$ cat src/rtl/companion_pkg.sv
`default_nettype none
// ============================================================================
// Module  : companion_pkg
// Brief   : Shared constants and enums for the companion action controller.
// Rev     : 1.0
// ============================================================================
package companion_pkg;

    localparam logic [31:0] STAT_MAX = 32'd10;

    typedef enum logic [1:0] {
        IDLE     = 2'd0,
        FIRE     = 2'd1,
        COOLDOWN = 2'd2
    } state_t;

    typedef enum logic [1:0] {
        NONE  = 2'd0,
        FEED  = 2'd1,
        PLAY  = 2'd2,
        CLEAN = 2'd3
    } action_t;

endpackage
`default_nettype wire

$ cat src/rtl/button_debouncer.sv
`default_nettype none
// ============================================================================
// Module  : button_debouncer
// Brief   : 2-flop synchronizer followed by a stable-for-N-cycles debouncer.
// Rev     : 1.0
// ============================================================================
module button_debouncer #(
    parameter int DEBOUNCE_CYCLES = 1_250_000
) (
    input  wire  clk,
    input  wire  rst,
    input  wire  raw,
    output logic level
);
    localparam int            CW   = (DEBOUNCE_CYCLES > 1) ? $clog2(DEBOUNCE_CYCLES) : 1;
    localparam logic [CW-1:0] LAST = CW'(DEBOUNCE_CYCLES - 1);

    logic          sync1;
    logic          sync2;
    logic [CW-1:0] cnt;

    // Counter tracks consecutive disagreeing cycles; any agreeing cycle restarts it.
    always_ff @(posedge clk) begin
        if (rst) begin
            sync1 <= 1'b0;
            sync2 <= 1'b0;
            level <= 1'b0;
            cnt   <= '0;
        end else begin
            sync1 <= raw;
            sync2 <= sync1;
            if (sync2 != level) begin
                if (cnt == LAST) begin
                    level <= sync2;
                    cnt   <= '0;
                end else begin
                    cnt <= cnt + CW'(1);
                end
            end else begin
                cnt <= '0;
            end
        end
    end
endmodule
`default_nettype wire

$ cat src/rtl/companion_action_ctrl.sv
`default_nettype none
// ============================================================================
// Module  : companion_action_ctrl
// Brief   : Debounced buttons -> arbitrated, stat-gated action pulses with cooldown.
// Rev     : 1.0
// ============================================================================
module companion_action_ctrl
    import companion_pkg::*;
#(
    parameter int CLOCK_FREQ      = 125_000_000,
    parameter int DEBOUNCE_CYCLES = 1_250_000,
    parameter int COOLDOWN_CYCLES = 5 * CLOCK_FREQ
) (
    input  wire         clk,
    input  wire         rst,
    input  wire         btn_feed,
    input  wire         btn_play,
    input  wire         btn_clean,
    input  wire  [31:0] hunger,
    input  wire  [31:0] happiness,
    input  wire  [31:0] clean,
    input  wire  [31:0] health,
    output logic        feed,
    output logic        play,
    output logic        clean_up,
    output logic        busy,
    output logic        rejected
);
    localparam int             CDW     = (COOLDOWN_CYCLES > 1) ? $clog2(COOLDOWN_CYCLES) : 1;
    localparam logic [CDW-1:0] CD_LAST = CDW'(COOLDOWN_CYCLES - 1);

    logic           lvl_feed, lvl_play, lvl_clean;
    logic [2:0]     lvl_d;
    logic           req_feed, req_play, req_clean;
    logic           any_req, multi_req, target_full, accept, reject_nx;
    action_t        winner, action;
    state_t         state, state_nx;
    logic [CDW-1:0] cd_cnt;

    button_debouncer #(.DEBOUNCE_CYCLES(DEBOUNCE_CYCLES)) u_db_feed (
        .clk(clk), .rst(rst), .raw(btn_feed), .level(lvl_feed)
    );
    button_debouncer #(.DEBOUNCE_CYCLES(DEBOUNCE_CYCLES)) u_db_play (
        .clk(clk), .rst(rst), .raw(btn_play), .level(lvl_play)
    );
    button_debouncer #(.DEBOUNCE_CYCLES(DEBOUNCE_CYCLES)) u_db_clean (
        .clk(clk), .rst(rst), .raw(btn_clean), .level(lvl_clean)
    );

    assign req_feed  = lvl_feed  & ~lvl_d[0];
    assign req_play  = lvl_play  & ~lvl_d[1];
    assign req_clean = lvl_clean & ~lvl_d[2];

    // Fixed priority feed > clean_up > play; losers fold into one rejected pulse.
    always_comb begin
        winner      = NONE;
        target_full = 1'b0;
        if (req_feed) begin
            winner      = FEED;
            target_full = (hunger == STAT_MAX);
        end else if (req_clean) begin
            winner      = CLEAN;
            target_full = (clean == STAT_MAX);
        end else if (req_play) begin
            winner      = PLAY;
            target_full = (happiness == STAT_MAX);
        end
        any_req   = req_feed | req_play | req_clean;
        multi_req = (req_feed & req_play) | (req_feed & req_clean) | (req_play & req_clean);
        accept    = any_req && (state == IDLE) && (health != 32'd0) && !target_full;
        reject_nx = any_req && (!accept || multi_req);
    end

    always_ff @(posedge clk) begin
        if (rst) begin
            state    <= IDLE;
            action   <= NONE;
            cd_cnt   <= '0;
            rejected <= 1'b0;
            lvl_d    <= 3'b000;
        end else begin
            state    <= state_nx;
            rejected <= reject_nx;
            lvl_d    <= {lvl_clean, lvl_play, lvl_feed};
            if (accept) begin
                action <= winner;
            end
            // Cleared while in FIRE so it starts at zero on entry; saturates at the end.
            if (state == FIRE) begin
                cd_cnt <= '0;
            end else if (state == COOLDOWN && cd_cnt != CD_LAST) begin
                cd_cnt <= cd_cnt + CDW'(1);
            end
        end
    end

    always_comb begin
        state_nx = state;
        case (state)
            IDLE:     if (accept) state_nx = FIRE;
            FIRE:     state_nx = COOLDOWN;
            COOLDOWN: if (cd_cnt == CD_LAST) state_nx = IDLE;
            default:  state_nx = IDLE;
        endcase
    end

    always_comb begin
        feed     = (state == FIRE) && (action == FEED);
        play     = (state == FIRE) && (action == PLAY);
        clean_up = (state == FIRE) && (action == CLEAN);
        busy     = (state == FIRE) || (state == COOLDOWN);
    end
endmodule
`default_nettype wire
$ cat config.mk
export PLATFORM = asap7
export DESIGN_NAME = companion_action_ctrl
export DESIGN_NICKNAME = d
export VERILOG_FILES = /design/src/rtl/companion_pkg.sv /design/src/rtl/button_debouncer.sv /design/src/rtl/companion_action_ctrl.sv
export SDC_FILE = /design/constraint.sdc
export NUM_CORES = 1
export LEC_CHECK = 0
export ABC_AREA = 1
export BUFFER_PORTS_ARGS = -buffer_cell BUFx4_ASAP7_75t_R
export CORE_MARGIN = 1
export CORE_UTILIZATION = 57
export CORNER = BC
export CTS_CLUSTER_DIAMETER = 50
export DETAILED_ROUTE_END_ITERATION = 7
export GPL_ROUTABILITY_DRIVEN = 0
export GPL_TIMING_DRIVEN = 0
export PLACE_DENSITY = 0.82
export SYNTH_ARGS = -nofsm -noshare
export SYNTH_HDL_FRONTEND = slang
export SYNTH_SLANG_ARGS = --single-unit
$ cat constraint.sdc
# times in ps, capacitances in fF
create_clock -name clk -period 260 [get_ports clk]
set_clock_uncertainty 15 [all_clocks]
set_input_delay 52 -clock clk [delete_from_list [all_inputs] [get_ports clk]]
set_output_delay 52 -clock clk [all_outputs]
set_load 0.5 [all_outputs]
$ cat asap7_excerpts/config.mk
# Excerpt of asap7/config.mk
# A value set with ?= is a default, which the design's own settings replace.
export DONT_USE_CELLS          = *x1p*_ASAP7* *xp*_ASAP7*
export DONT_USE_CELLS          += SDF* ICG*
export IO_PLACER_H             ?= M4
export IO_PLACER_V             ?= M5
export PLACE_DENSITY ?= 0.60
export MIN_ROUTING_LAYER       ?= M2
export MIN_CLK_ROUTING_LAYER   ?= M4
export MAX_ROUTING_LAYER       ?= M7
$ cat asap7_excerpts/tech.lef
# Excerpt of asap7/lef/asap7_tech_1x_201209.lef
LAYER M2
  TYPE ROUTING ;
  DIRECTION HORIZONTAL ;
  WIDTH 0.018 ;
  PITCH 0.045 0.036 ;
END M2
LAYER M3
  TYPE ROUTING ;
  DIRECTION VERTICAL ;
  PITCH 0.036 ;
  WIDTH 0.018 ;
END M3
LAYER M4
  TYPE ROUTING ;
  DIRECTION HORIZONTAL ;
  PITCH 0.048 ;
  WIDTH 0.024 ;
END M4
LAYER M5
  TYPE ROUTING ;
  DIRECTION VERTICAL ;
  PITCH 0.048 ;
  WIDTH 0.024 ;
END M5
LAYER M6
  TYPE ROUTING ;
  DIRECTION HORIZONTAL ;
  PITCH 0.064 ;
  WIDTH 0.032 ;
END M6
LAYER M7
  TYPE ROUTING ;
  DIRECTION VERTICAL ;
  PITCH 0.064 ;
  WIDTH 0.032 ;
  TYPE ROUTING ;
  DIRECTION VERTICAL ;
END M7
# Excerpt of asap7/lef/asap7sc7p5t_28_R_1x_220121a.lef
SITE asap7sc7p5t
  CLASS CORE ;
  SIZE 0.054 BY 0.270 ;
END asap7sc7p5t
$ cat asap7_excerpts/setRC.tcl
# Excerpt of asap7/setRC.tcl
# kohm/um and fF/um, for estimates until the routed wires are extracted.
set_layer_rc -layer M2 -resistance 4.62311E-02 -capacitance 1.84542E-01
set_layer_rc -layer M3 -resistance 3.63251E-02 -capacitance 1.53955E-01
set_layer_rc -layer M4 -resistance 2.03083E-02 -capacitance 1.89434E-01
set_layer_rc -layer M5 -resistance 1.93005E-02 -capacitance 1.71593E-01
set_layer_rc -layer M6 -resistance 1.18619E-02 -capacitance 1.76146E-01
set_layer_rc -layer M7 -resistance 1.25311E-02 -capacitance 1.47030E-01
set_wire_rc -signal -resistance 3.23151E-02 -capacitance 1.73323E-01
set_wire_rc -clock -resistance 5.13971E-02 -capacitance 1.44549E-01
$ cat asap7_excerpts/cells.lib
/* Excerpt of the cell library that the flow read, with its values unchanged. Cells: for some kinds
   of gate, the type with the most total area after synthesis of the first run. It also covers part
   of the worst setup path after synthesis of the first run. Some of that path's arcs have their
   delay table, with only the index points near the path's slews and loads. All files have the units
   and conditions of the first. Everything else is left out. */
/* asap7/lib/NLDM/asap7sc7p5t_AO_RVT_FF_nldm_211120.lib.gz */
library (asap7sc7p5t_AO_RVT_FF_nldm_211120) {
  delay_model : table_lookup;
  capacitive_load_unit (1,ff);
  leakage_power_unit : "1pW";
  time_unit : "1ps";
  voltage_unit : "1V";
  nom_temperature : 0;
  nom_voltage : 0.77;
  operating_conditions (PVT_0P77V_0C) {
    process : 1;
    temperature : 0;
    voltage : 0.77;
  }
  lu_table_template (delay_template_7x7_x1) {
    variable_1 : input_net_transition;
    variable_2 : total_output_net_capacitance;
  }
  cell (AOI21x1_ASAP7_75t_R) {
    area : 0.11664;
    pin (Y) {
      direction : output;
      function : "(!A1 * !B) + (!A2 * !B)";
      timing () {
        related_pin : "A1";
        timing_sense : negative_unate;
        timing_type : combinational;
        cell_rise (delay_template_7x7_x1) {
          index_1 ("5, 10, 20");
          index_2 ("2.88, 5.76, 11.52");
          values ( \
            "12.7661, 20.1556, 34.7842", \
            "13.8955, 21.3279, 36.0135", \
            "16.1288, 23.6446, 38.3999" \
          );
        }
      }
    }
    pin (A1) {
      direction : input;
      capacitance : 1.23979;
    }
    pin (A2) {
      direction : input;
      capacitance : 1.08977;
    }
    pin (B) {
      direction : input;
      capacitance : 1.24162;
    }
  }
}
/* asap7/lib/NLDM/asap7sc7p5t_INVBUF_RVT_FF_nldm_220122.lib.gz */
library (asap7sc7p5t_INVBUF_RVT_FF_nldm_211120) {
  lu_table_template (delay_template_7x7_x1) {
    variable_1 : input_net_transition;
    variable_2 : total_output_net_capacitance;
  }
  cell (INVx1_ASAP7_75t_R) {
    area : 0.04374;
    leakage_power () {
      value : 32.6162;
    }
    pin (Y) {
      direction : output;
      function : "!A";
      timing () {
        related_pin : "A";
        timing_sense : negative_unate;
        timing_type : combinational;
        cell_fall (delay_template_7x7_x1) {
          index_1 ("10, 20, 40");
          index_2 ("0.72, 1.44, 2.88");
          values ( \
            "5.91043, 7.93671, 11.3697", \
            "7.4414, 10.1602, 14.3589", \
            "9.35102, 13.0167, 18.6943" \
          );
        }
      }
    }
    pin (A) {
      direction : input;
      capacitance : 0.683716;
    }
  }
}
/* asap7/lib/NLDM/asap7sc7p5t_OA_RVT_FF_nldm_211120.lib.gz */
library (asap7sc7p5t_OA_RVT_FF_nldm_211120) {
  lu_table_template (delay_template_7x7_x1) {
    variable_1 : input_net_transition;
    variable_2 : total_output_net_capacitance;
  }
  cell (OA21x2_ASAP7_75t_R) {
    area : 0.10206;
    pin (Y) {
      direction : output;
      function : "(A1 * B) + (A2 * B)";
      timing () {
        related_pin : "A1";
        timing_sense : positive_unate;
        timing_type : combinational;
        cell_rise (delay_template_7x7_x1) {
          index_1 ("5, 10");
          index_2 ("1.44, 2.88");
          values ( \
            "15.7801, 18.3333", \
            "17.2546, 19.8084" \
          );
        }
      }
    }
    pin (A1) {
      direction : input;
      capacitance : 0.618357;
    }
    pin (A2) {
      direction : input;
      capacitance : 0.64849;
    }
    pin (B) {
      direction : input;
      capacitance : 0.636321;
    }
  }
}
/* asap7/lib/NLDM/asap7sc7p5t_SIMPLE_RVT_FF_nldm_211120.lib.gz */
library (asap7sc7p5t_SIMPLE_RVT_FF_nldm_250407) {
  lu_table_template (delay_template_7x7) {
    variable_1 : input_net_transition;
    variable_2 : total_output_net_capacitance;
  }
  cell (AND3x1_ASAP7_75t_R) {
    area : 0.08748;
    cell_leakage_power : 64.4823;
    leakage_power () {
      value : 64.4823;
    }
    pin (Y) {
      direction : output;
      function : "(A * B * C)";
    }
    pin (A) {
      direction : input;
      capacitance : 0.653322;
    }
    pin (B) {
      direction : input;
      capacitance : 0.612447;
    }
    pin (C) {
      direction : input;
      capacitance : 0.645417;
    }
  }
  cell (NAND2x1_ASAP7_75t_R) {
    area : 0.08748;
    cell_leakage_power : 73.0228;
    leakage_power () {
      value : 73.0228;
    }
    pin (Y) {
      direction : output;
      function : "(!A) + (!B)";
    }
    pin (A) {
      direction : input;
      capacitance : 1.07898;
    }
    pin (B) {
      direction : input;
      capacitance : 1.08055;
    }
  }
  cell (NOR2x1_ASAP7_75t_R) {
    area : 0.08748;
    cell_leakage_power : 45.8729;
    leakage_power () {
      value : 45.8729;
    }
    pin (Y) {
      direction : output;
      function : "(!A * !B)";
    }
    pin (A) {
      direction : input;
      capacitance : 1.08944;
    }
    pin (B) {
      direction : input;
      capacitance : 1.10419;
    }
  }
  cell (NOR2x2_ASAP7_75t_R) {
    area : 0.1458;
    pin (Y) {
      direction : output;
      function : "(!A * !B)";
      timing () {
        related_pin : "A";
        timing_sense : negative_unate;
        timing_type : combinational;
        cell_fall (delay_template_7x7) {
          index_1 ("20, 40");
          index_2 ("1.44, 2.88, 5.76");
          values ( \
            "10.7156, 13.02, 16.8879", \
            "13.7775, 16.8085, 21.8272" \
          );
        }
      }
    }
    pin (A) {
      direction : input;
      capacitance : 2.10831;
    }
    pin (B) {
      direction : input;
      capacitance : 2.22658;
    }
  }
}
/* asap7/lib/NLDM/asap7sc7p5t_SEQ_RVT_FF_nldm_220123.lib */
library (asap7sc7p5t_SEQ_RVT_FF_nldm_220123) {
  cell (DFFHQNx1_ASAP7_75t_R) {
    area : 0.2916;
    leakage_power () {
      value : 150.698;
    }
    pin (QN) {
      direction : output;
      function : "IQN";
    }
    pin (CLK) {
      direction : input;
      capacitance : 0.52201;
    }
    pin (D) {
      direction : input;
      capacitance : 0.62135;
    }
    ff (IQN,IQNN) {
      clocked_on : "CLK";
      next_state : "!D";
    }
  }
}
---- Word level (Yosys, flattened, before mapping) ----
Cells that the tools add are included.
word-level totals
  word-level logic and storage cells ...... 86
  bits in registers ....................... 110
  input bits .............................. 133
cells by class
  add/subtract/negate cells ............... 4
  bitwise logic cells ..................... 16
  eq/ne operators ......................... 18
  muxes and demuxes ....................... 9
  reductions and logical operators ........ 22
operators by type and width
  operator                 count
  $eq A32 B4 Y1 const B    3
  $add A21 B1 Y21 const B  3
  $eq A21 B21 Y1 const B   3
  $reduce_bool A32 Y1      1
  $add A30 B1 Y30 const B  1
  $eq A30 B30 Y1 const B   1
  $ne A30 B30 Y1 const B   1
  $mux W2                  5
  $reduce_or A3 Y1         3
  $logic_and A1 B1 Y1      8
  $reduce_and A2 Y1        4
  $and A1 B1 Y1            6
  $eq A2 B2 Y1 const B     3
  $not A1 Y1               6
  $pmux W2 S3              1
  $eq A2 B1 Y1 const B     2
  $or A1 B1 Y1             4
  $mux W1                  3
  $ne A1 B1 Y1             3
  $logic_not A1 Y1         2
  $logic_not A2 Y1         1
  $logic_or A1 B1 Y1       2
  $ne A2 B1 Y1 const B     1
  $ne A2 B2 Y1 const B     1
  $reduce_or A2 Y1         1

---- Logic depth before layout (Yosys ltp) ----
Gate-level depths: netlist of the first run.
  word-level depth ........................ 10
  depth in mapped cells ................... 11
  mapped depth without buffers ............ 10

---- By module ----
A second synthesis of the first run with hierarchy kept.
unflattened totals
  cell total of the unflattened synthesis .. 833
  area, all modules ....................... 102.629 um^2
by module, submodules not included
  module                 area an instance (um^2)  instances  cells each
  button_debouncer       20.747                   3          160
  companion_action_ctrl  40.387                   1          353

---- Worst setup path before layout of the first run ----
Ideal clock, no wire load.
  path type ............................... reg-to-reg
  from .................................... register cd_cnt[11]
  to ...................................... register cd_cnt[9]
  clock period less this slack ............ 222.4 ps
  stages on the path, launching flop included .. 10
  library setup time ...................... 15.0 ps
  data arrival time ....................... 192.4 ps
  path slack .............................. 37.6 ps
  cell sequence ........................... DFFHQNx1 > NOR2x2 > NAND3x1 > INVx1 > NAND2x1 > NOR2x1 > AOI21x1 > BUFx6f > AND3x1 > OA21x2
between the ends
  longest elaborated chain between the ends .. 2
RTL lines
  item                    RTL line                     RTL
  from (decl)             companion_action_ctrl.sv:38  logic [CDW-1:0] cd_cnt;
  from (signal assigned)  companion_action_ctrl.sv:92  cd_cnt <= cd_cnt + CDW'(1);
  $ne A30 B30 Y1          companion_action_ctrl.sv:91  end else if (state == COOLDOWN && cd_cnt != CD_LAST) begin
  $logic_and A1 B1 Y1     companion_action_ctrl.sv:91
Every way passes these cells.
A chain may end at the register's enable or synchronous reset.

---- Worst setup path after layout of the first run ----
  from .................................... register cd_cnt[11]
  to ...................................... register cd_cnt[28]
between the ends
  longest elaborated chain between the ends .. 2
  elaborated cells between the ends (all ways) .. 3
RTL lines
  item
  branches (longest 2 deep; another with $add A30 B1 Y30)
Several ways; the timed one is not identified.

---- Cells and area after synthesis of the first run, for the excerpt's cell types ----
instances and area
  cell                           count  total area (um^2)
  DFFHQNx1                       110    32.076
  NOR2x1                         151    13.209
  NAND2x1                        103    9.010
  INVx1                          111    4.855
  AND3x1                         55     4.811
  AOI21x1                        35     4.082
  OA21x2                         23     2.347
  NOR2x2                         5      0.729
  types not in the excerpt (26)  210    25.165
  all cells                      803    96.286

---- Slew, load and delay along the worst setup path after synthesis of the first run ----
Ideal clock, no wire load.
start of the path
  path type ............................... reg-to-reg
  launch clock arrival .................... 0.0 ps
arc by arc
  cell      arc      edges       input transition (ps)  load capacitance (fF)  cell delay (ps)  arrival at the output (ps)
  DFFHQNx1  CLK->QN  rise->rise  0.0                    4.47                   46.0             46.0
  NOR2x2    A->Y     rise->fall  34.8                   2.70                   15.5             61.5
  NAND3x1   A->Y     fall->rise  17.1                   2.03                   14.7             76.2
  INVx1     A->Y     rise->fall  22.5                   1.05                   9.0              85.2
  NAND2x1   A->Y     fall->rise  10.7                   1.05                   10.5             95.7
  NOR2x1    A->Y     rise->fall  12.3                   1.92                   12.1             107.8
  AOI21x1   A1->Y    fall->rise  14.8                   8.15                   28.5             136.3
  BUFx6f    A->Y     rise->rise  51.7                   8.01                   23.1             159.4
  AND3x1    A->Y     rise->rise  12.6                   0.61                   17.6             177.0
  OA21x2    A1->Y    rise->rise  8.7                    0.62                   15.4             192.4
at the end point
  data arrival time ....................... 192.4 ps
  required time ........................... 230.0 ps
  path slack .............................. 37.6 ps

==> results of run 1 <==
==> power by group through the flow <==
| stage | sequential (mW) | clock [mW] | combinational (mW) |
|---|---|---|---|
| after floorplan | 0.662 | 0 | 0.0397 |
| after global placement | 0.662 | 0 | 0.121 |
| after detailed placement | 0.662 | 0 | 0.122 |
| after CTS | 0.636 | 0.374 | 0.123 |
| after global routing | 0.636 | 0.390 | 0.127 |
| final | 0.636 | 0.367 | 0.123 |
==> cell usage in the layout, fill, tap and decap left out, types with 6 or more instances in the layout <==
cell / n
NAND2x1: 103
OAI21x1: 27
OR4x1: 11
AND4x1: 23
AO21x1: 21
OA21x2: 23
AND2x2: 31
BUFx3: 7
AND3x1: 55
DFFHQNx1: 110
NAND3x1: 22
AOI21x1: 35
INVx1: 111
BUFx4: 146
NOR3x1: 15
XOR2x2: 12
NOR2x1: 151
BUFx2: 11
NAND2x2: 6
==> per-stage QoR <==
stage / instance area (um2) / worst slack (ps) / instances
6_report: 115 / 16.4 / 1053
3_3_place_gp: 113 / 5.01 / 1034
2_1_floorplan: 96.3 / 37.6 / 803
5_1_grt: 115 / 7.61 / 1053
4_1_cts: 115 / 17.5 / 1050
3_5_place_dp: 113 / 5.21 / 1034
==> worst register-to-register path: stages, from the launching register on <==
cell and delay (ps):
DFFHQNx1 53, NOR2x2 17, NAND3x1 16, INVx1 11, NAND2x1 12, NOR2x1 13, AOI21x1 34, BUFx3 35
OAI21x1 16, AOI21x1 10
==> repair_timing <==
item                                   CTS  global route
endpoints found under the hold margin    0             3
gates resized for setup                  0             0
setup buffers                            0             0
hold buffers                             0             3
==> routing by layer <==
metal | up-vias | global-route usage (%) | part of all wire, %
M1 | 2855 | - | -
M2 | 3490 | 24.4 | 44
M3 | 266 | 17.8 | 44
M4 | 19 | 2.62 | 9.7
M5 | 0 | 2.24 | 1.4
M6 | 0 | 0 | 0
M7 | - | 0 | 0
==> state kept, by name, indices dropped and copies added (netlist names) <==
| name | count |
|---|---|
| action | 2 |
| cd_cnt | 30 |
| lvl_d | 3 |
| rejected | 1 |
| state | 2 |
| u_db_clean.cnt | 21 |
| u_db_clean.level | 1 |
| u_db_clean.sync1 | 1 |
| u_db_clean.sync2 | 1 |
| u_db_feed.cnt | 21 |
| u_db_feed.level | 1 |
| u_db_feed.sync1 | 1 |
| u_db_feed.sync2 | 1 |
| u_db_play.cnt | 21 |
| u_db_play.level | 1 |
| u_db_play.sync1 | 1 |
| u_db_play.sync2 | 1 |
==> worst max path at each step <==
| stage | startpoint | endpoint | cells after the start |
|---|---|---|---|
| floorplan | cd_cnt[11]$_SDFFE_PP0P_ | cd_cnt[9]$_SDFFE_PP0P_ | 9 |
| global placement | rst | u_db_clean.cnt[11]$_SDFF_PP0_ | 8 |
| detailed placement | rst | u_db_clean.cnt[10]$_SDFF_PP0_ | 8 |
| CTS | cd_cnt[11]$_SDFFE_PP0P_ | cd_cnt[28]$_SDFFE_PP0P_ | 9 |
| global route | cd_cnt[11]$_SDFFE_PP0P_ | cd_cnt[27]$_SDFFE_PP0P_ | 9 |
| finish | cd_cnt[11]$_SDFFE_PP0P_ | cd_cnt[28]$_SDFFE_PP0P_ | 9 |
==> kinds of logic after synthesis <==
kind of cell | share of synthesized area, %
AND/OR/NAND/NOR | 44.8
flip-flops | 33.3
XOR/XNOR | 2.86
adder cells (fa/ha/maj) | 0.136
AO/OA/AOI/OAI | 12.0
buffers and inverters | 6.87
==> final cells by class <==
cell class	count	area (um2)	area share [%]
multi-input cells	561	57.6	50.1
flip-flops and latches	110	32.1	27.9
repair buffers	140	14.2	12.3
inverters	116	5.16	4.49
well taps	94	2.74	2.38
clock buffers	12	1.50	1.31
plain buffers	16	1.46	1.27
clock inverters	4	0.335	0.291
==> summary.md, run 1 <==
| Metric | Value |
|---|---|
| Num CTS Buffers | `9` |
| Overall Global Routing Usage | `9.64%` |
| Post-synth ARST share | `0%` |
| Critical path capture point type | `flip-flop` |
| GR Overflow Total | `0` |
| Switching Fraction | `23.0%` |
| Status | `completed` |
| CP arrival | `266 ps` |
| Core footprint | `164 um2` |
| Final worst path period share | `93.7%` |
| Unique cell type count in the Yosys netlist | `34` |
| Design Power | `1.13 mW` |
| M3 WL | `771 um` |
| WS Path Type | `flip-flop to flip-flop` |
| Post-synthesis sequential area ratio | `33.3%` |
| Clk buf depth | `2` |
| Warnings from Yosys | `1` |
| RSZ-0062 raised after global routing | `false` |
| Cell Chain, Critical Path | `NOR2x2 > NAND3x1 > INVx1 > NAND2x1 > NOR2x1 > AOI21x1 > BUFx3 > OAI21x1 > AOI21x1` |
| Die height | `15.0 um` |
| Worst-Skew Late Latency | `50 ps` |
| Crit path required time | `283 ps` |
| DR pass1 iterations | `3` |
| IO buf count | `137` |
| Clock network fraction of design power | `32.6%` |
| Area leader, netlist | `DFFHQNx1` |
| Worst VDD drop | `0.00397 V` |
| Fin. Hold Viols | `0` |
| HP Start | `btn_clean` |
| Slowest library cell on the worst path | `DFFHQNx1` |
| Largest net degree at the start of global routing | `18` |
| Fin crit period | `244 ps` |
| Via count | `6630` |
| Share of cells above drive strength 1 | `28.2%` |
| Max FO, Critical Path | `10` |
| Clock sink total | `110` |
| Top-area cell type share of the netlist area | `33.3%` |
| Depth of the worst register-to-register path | `9` |
| Area delta synth->final | `19.5%` |
| H-Tree Depth | `3` |
| P per Cell Area | `9790 nW/um2` |
| Number of cell rows | `47` |
| First-pass GRT wire length | `2.87 mm` |
| R2R Setup Slk | `16 ps` |
| Logic pwr share | `10.9%` |
| RR Endpoint | `cd_cnt[28]$_SDFFE_PP0P_` |
| Worst Path Buf+Inv | `2` |
| Worst R2R Start | `cd_cnt[11]$_SDFFE_PP0P_` |
| Hold Path End | `u_db_clean.sync1$_SDFF_PP0_` |
| Max Fclk | `4.10 GHz` |
| DRC viols | `0` |
| Fillers | `953` |
| Most Frequent Cell on Critical Path | `AOI21x1` |
| #FFs+latches synth | `110` |
| Syn Area/Cell | `0.120 um2` |
| WHS | `13.8 ps` |
| Top-count cell post-synth | `NOR2x1` |
| WL M2 | `775 um` |
| Flop pwr share | `56.5%` |
| Vias in the first global route | `6184` |
| CTS tree | `done` |
| First DRT Iteration DRCs | `97` |
| Mapped Nets | `936` |
| Leak pwr | `70.8 nW` |
| Max_cap viols | `0` |
| Depth of the worst hold-timing path | `3` |
| Die area | `225 um2` |
| Syn Inst Count | `803` |
| DR vias/cell | `6.30` |
| Worst path max stage delay | `53 ps` |
| Setup TNS | `0 ps` |
| Clock slew seen by the registers of the worst setup and hold paths | `23 ps` |
| CP top delay family | `simple AND/OR/NAND/NOR gates` |
| Final Util | `70.0%` |
| Commonest cells post-synth | `NOR2x1, INVx1, DFFHQNx1` |
| Final ANT Viol Nets | `0` |
| HPWL after detailed placement | `1.41 mm` |
| P_int | `0.867 mW` |
| DR WL M4 | `169 um` |
| Final setup violation count | `0` |
| Worst hold-check path type | `primary input to flip-flop` |
| Diode count | `0` |
| Starting density of the core | `58.5%` |
| Max Slew Vio Count | `0` |
| Nets | `1087` |
| # IOs | `138` |
| P_sw | `0.259 mW` |
| WL/cell | `1.65 um` |
| Main synth FF type | `DFFHQNx1` |
| Die width | `15.0 um` |
| Worst-Margin Slew | `69.2 ps` |
| Routed wire length | `1.74 mm` |
| Synth area leaders | `DFFHQNx1, NOR2x1, NAND2x1, INVx1, AND3x1` |
| CTS root buffer | `BUFx4` |
| Slew HR | `78.4%` |
| Synth Cell Area | `96.3 um2` |
| CP startpoint kind | `flip-flop` |
Power figures use the tool's default switching activity.
==> run 2, diff against run 1 <==
--- a/config.mk
+++ b/config.mk
@@ -5,10 +5,9 @@
 export SDC_FILE = /design/constraint.sdc
 export NUM_CORES = 1
 export LEC_CHECK = 0
-export ABC_AREA = 1
 export BUFFER_PORTS_ARGS = -buffer_cell BUFx4_ASAP7_75t_R
 export CORE_MARGIN = 1
-export CORE_UTILIZATION = 57
+export CORE_UTILIZATION = 55
 export CORNER = BC
 export CTS_CLUSTER_DIAMETER = 50
 export DETAILED_ROUTE_END_ITERATION = 7
==> run 2 against run 1 <==
Highest routed layer unchanged. Synthesized cell count decreased by 32%. Core utilization rose by 2.4 points. Critical path type unchanged. The flow now finishes with violations (negative setup slack). Clock power up 2%. Worst setup slack got worse by 18 ps. Clock-buffer cell count is 2 lower. Combinational power decreased by 23%. Sequential power about the same. First-iteration DRC count is 1.0% lower. Sequential share of layout area increased by 6.1 points. Global-route usage up 0.67 points. Maximum frequency shrank 7.0%.
==> summary.md, run 2 <==
| Metric | Value |
|---|---|
| Largest net degree at the start of global routing | `21 (+3)` |
| Fin. Hold Viols | `0 (unchanged)` |
| Cell Chain, Critical Path | `OR3x1 > OR5x1 > OR5x1 > BUFx3 > OR5x1 > XOR2x2 > AND2x2` |
| Num CTS Buffers | `9 (unchanged)` |
| Final Instance Area | `94.4 um2 (-18%)` |
| Worst-Margin Slew | `58.2 ps (-11.1 ps)` |
| Dpl ws | `-22.5 ps (-27.7 ps)` |
| Unique cell type count in the Yosys netlist | `32 (-5.9%)` |
| Clock sink total | `110 (unchanged)` |
| Commonest non-fill, non-tap cell in the layout | `BUFx4` |
| Max FO, Critical Path | `9 (-1)` |
| DRC viols | `0 (unchanged)` |
| Area delta synth->final | `28.4%` |
| Overall Global Routing Usage | `10.3% (+0.67 points)` |
| Mapped Nets | `682 (-27%)` |
| DR pass1 iterations | `4 (+1)` |
| HPWL after detailed placement | `1.22 mm (-14%)` |
| Depth of the worst register-to-register path | `7 (-2)` |
| # IOs | `138 (unchanged)` |
| Placed Area | `89.9 um2 (-20%)` |
| DR vias/cell | `7.12 (+13%)` |
| GR Overflow Total | `0 (unchanged)` |
| Crit path required time | `288 ps (+6 ps)` |
| Clock slew seen by the registers of the worst setup and hold paths | `25 ps (+3 ps)` |
| Slowest library cell on the worst path | `DFFHQNx2` |
| Syn Area/Cell | `0.134 um2 (+12%)` |
| Max reg flops | `30 (unchanged)` |
| Main synth FF type | `DFFHQNx1` |
| Diode count | `0 (unchanged)` |
| Status | `complete, but fails checks` |
| WL/cell | `1.91 um (+16%)` |
| Top reg by flops | `cd_cnt` |
| Warnings from Yosys | `1 (unchanged)` |
| Top-count cell post-synth | `DFFHQNx1` |
| CP startpoint kind | `flip-flop` |
| HP Start | `rst` |
| Worst R2R Start | `cd_cnt[6]$_SDFFE_PP0P_` |
| Synth Cell Area | `73.5 um2 (-24%)` |
| Post-synthesis sequential area ratio | `43.6% (+10 points)` |
| Failing checks | `negative setup slack` |
| Die height | `13.6 um (-9.6%)` |
| RR Endpoint | `cd_cnt[29]$_SDFFE_PP0P_` |
| Worst VDD drop | `0.00435 V (+9.4%)` |
| Max Fclk | `3.82 GHz (-7.0%)` |
| Setup TNS | `-1.83 ps (-1.83 ps)` |
| Slew HR | `81.8% (+3.5 points)` |
| First-pass GRT wire length | `2.48 mm (-14%)` |
| Die width | `13.6 um (-9.6%)` |
| Number of cell rows | `42 (-11%)` |
| Leak pwr | `61.3 nW (-13%)` |
| P per Cell Area | `11700 nW/um2 (+20%)` |
| Commonest cells post-synth | `DFFHQNx1, AND3x1, NAND2x1` |
| Worst path max stage delay | `46 ps (-7 ps)` |
| Area leader, netlist | `DFFHQNx1` |
| Vias in the first global route | `5762 (-6.8%)` |
| Depth of the worst hold-timing path | `3 (unchanged)` |
| WS Path Type | `flip-flop to flip-flop` |
| Post-synth ARST share | `0% (unchanged)` |
| First DRT Iteration DRCs | `96 (-1.0%)` |
| Clk buf depth | `2 (unchanged)` |
| Via count | `5749 (-13%)` |
| Die area | `184 um2 (-18%)` |
| Hold Path End | `action[0]$_SDFFE_PP0P_` |
| CP arrival | `290 ps (+24 ps)` |
| CTS tree | `done` |
| H-Tree Depth | `3 (unchanged)` |
| R2R Setup Slk | `-2 ps (-18 ps)` |
| Max_cap viols | `0 (unchanged)` |
| Fin crit period | `262 ps (+18.2 ps)` |
| CP top delay family | `simple AND/OR/NAND/NOR gates` |
| Core footprint | `130 um2 (-21%)` |
| #FFs+latches synth | `110 (unchanged)` |
| Critical path capture point type | `flip-flop` |
| Critical Path Source | `cd_cnt[6]$_SDFFE_PP0P_` |
| Final setup violation count | `1 (+1)` |
| Syn Inst Count | `549 (-32%)` |
| Starting density of the core | `56.3% (-2.2 points)` |
| Max Slew Vio Count | `0 (unchanged)` |
| Worst hold-check path type | `primary input to flip-flop` |
| Worst setup margin | `-1.83 ps (-18.2 ps)` |
| Most Frequent Cell on Critical Path | `OR5x1` |
| Share of cells above drive strength 1 | `38.1% (+10 points)` |
| Worst Path Buf+Inv | `1 (-1)` |
| Top-area cell type share of the netlist area | `43.6% (+10 points)` |
| Synth area leaders | `DFFHQNx1, AND3x1, NAND2x1, OR4x1, OR5x1` |
| RSZ-0062 raised after global routing | `true` |
| CTS root buffer | `BUFx4` |
| Final Util | `72.4% (+2.4 points)` |
| Most frequent cells in the layout | `BUFx4, DFFHQNx1, AND3x1` |
| Routed wire length | `1.55 mm (-11%)` |
| Nets | `852 (-22%)` |
| Final worst path period share | `101% (+7.0 points)` |
| Final ANT Viol Nets | `0 (unchanged)` |
| Worst-Skew Late Latency | `52 ps (+2 ps)` |
| IO buf count | `136 (-0.73%)` |
| WHS | `11.8 ps (-1.97 ps)` |
run 2: cell types whose count changed after synthesis, sizes merged, moves of 16 or more:
cell / change
AND4: -17
OR2: +19
NAND3: -22
NAND2: -43
AND3: +16
INV: -78
OR3: +31
OR4: +32
NOR2: -144
OA21: -22
OR5: +29
AOI21: -30
run 2: power breakdown:
part | total [mW] | switching [mW] | leakage [nW] | internal (mW)
combinational | 0.0951 | 0.0250 | 41.6 | 0.0701
sequential | 0.636 | 0.00121 | 18.2 | 0.635
clock | 0.373 | 0.239 | 1.51 | 0.134
total | 1.10 | 0.266 | 61.3 | 0.839
run 2: worst register-to-register path, stage delays in order (launching register included):
cell and delay, ps:
DFFHQNx2 46, OR3x1 25, OR5x1 37, OR5x1 33, BUFx3 20, OR5x1 39
XOR2x2 27, AND2x2 14
run 2: worst max path at each step:
| stage | to | slack [ps] | cells past startpoint |
|---|---|---|---|
| floorplan | u_db_clean.cnt[18]$_SDFF_PP0_ | -12 | 7 |
| global placement | u_db_clean.cnt[18]$_SDFF_PP0_ | -20 | 7 |
| detailed placement | u_db_clean.cnt[18]$_SDFF_PP0_ | -22 | 7 |
| CTS | cd_cnt[29]$_SDFFE_PP0P_ | 0.02 | 7 |
| global route | cd_cnt[29]$_SDFFE_PP0P_ | -4 | 7 |
| finish | cd_cnt[29]$_SDFFE_PP0P_ | -2 | 7 |
run 2: kinds of logic after synthesis:
logic type	count (synthesis)	share of synthesized area [%]
AO/OA/AOI/OAI	44	7.02
AND/OR/NAND/NOR	322	41.2
adder cells (fa/ha/maj)	1	0.179
XOR/XNOR	19	4.17
flip-flops	110	43.6
buffers and inverters	53	3.77
run 2: metrics by stage:
stage | power [mW] | cells
2_1_floorplan | 0.681 | 549
3_3_place_gp | 0.754 | 769
3_5_place_dp | 0.755 | 769
4_1_cts | 1.11 | 806
5_1_grt | 1.13 | 808
6_report | 1.10 | 808
run 2: cell type report:
type	instances	area (um2)
fill	660	36.0
multi-input combinational	386	38.7
sequential	110	32.1
inverter	38	1.66
tap	84	2.45
buffer	14	1.11
clock inverter	6	1.34
timing repair buffer	160	15.9
clock buffer	10	1.15
run 2: repair_timing:
action | in CTS | in global routing
endpoints found under the setup margin | 13 | 2
gates resized for setup | 1 | 1
hold buffers | 3 | 0
endpoints found under the hold margin | 3 | 0
setup buffers | 19 | 2
pin swaps | 7 | 2
run 2: metal layers:
layer / part of all wire, % / track usage [%] / vias to the layer above / routed length (um)
M2: 35 / 21.5 / 2942 / 535
M4: 7.7 / 3.64 / 156 / 119
M7: 0 / 0 / - / 0
M6: 0 / 0 / 0 / 0
M3: 47 / 20.2 / 344 / 733
M5: 10 / 5.33 / 0 / 156
M1: - / - / 2307 / -
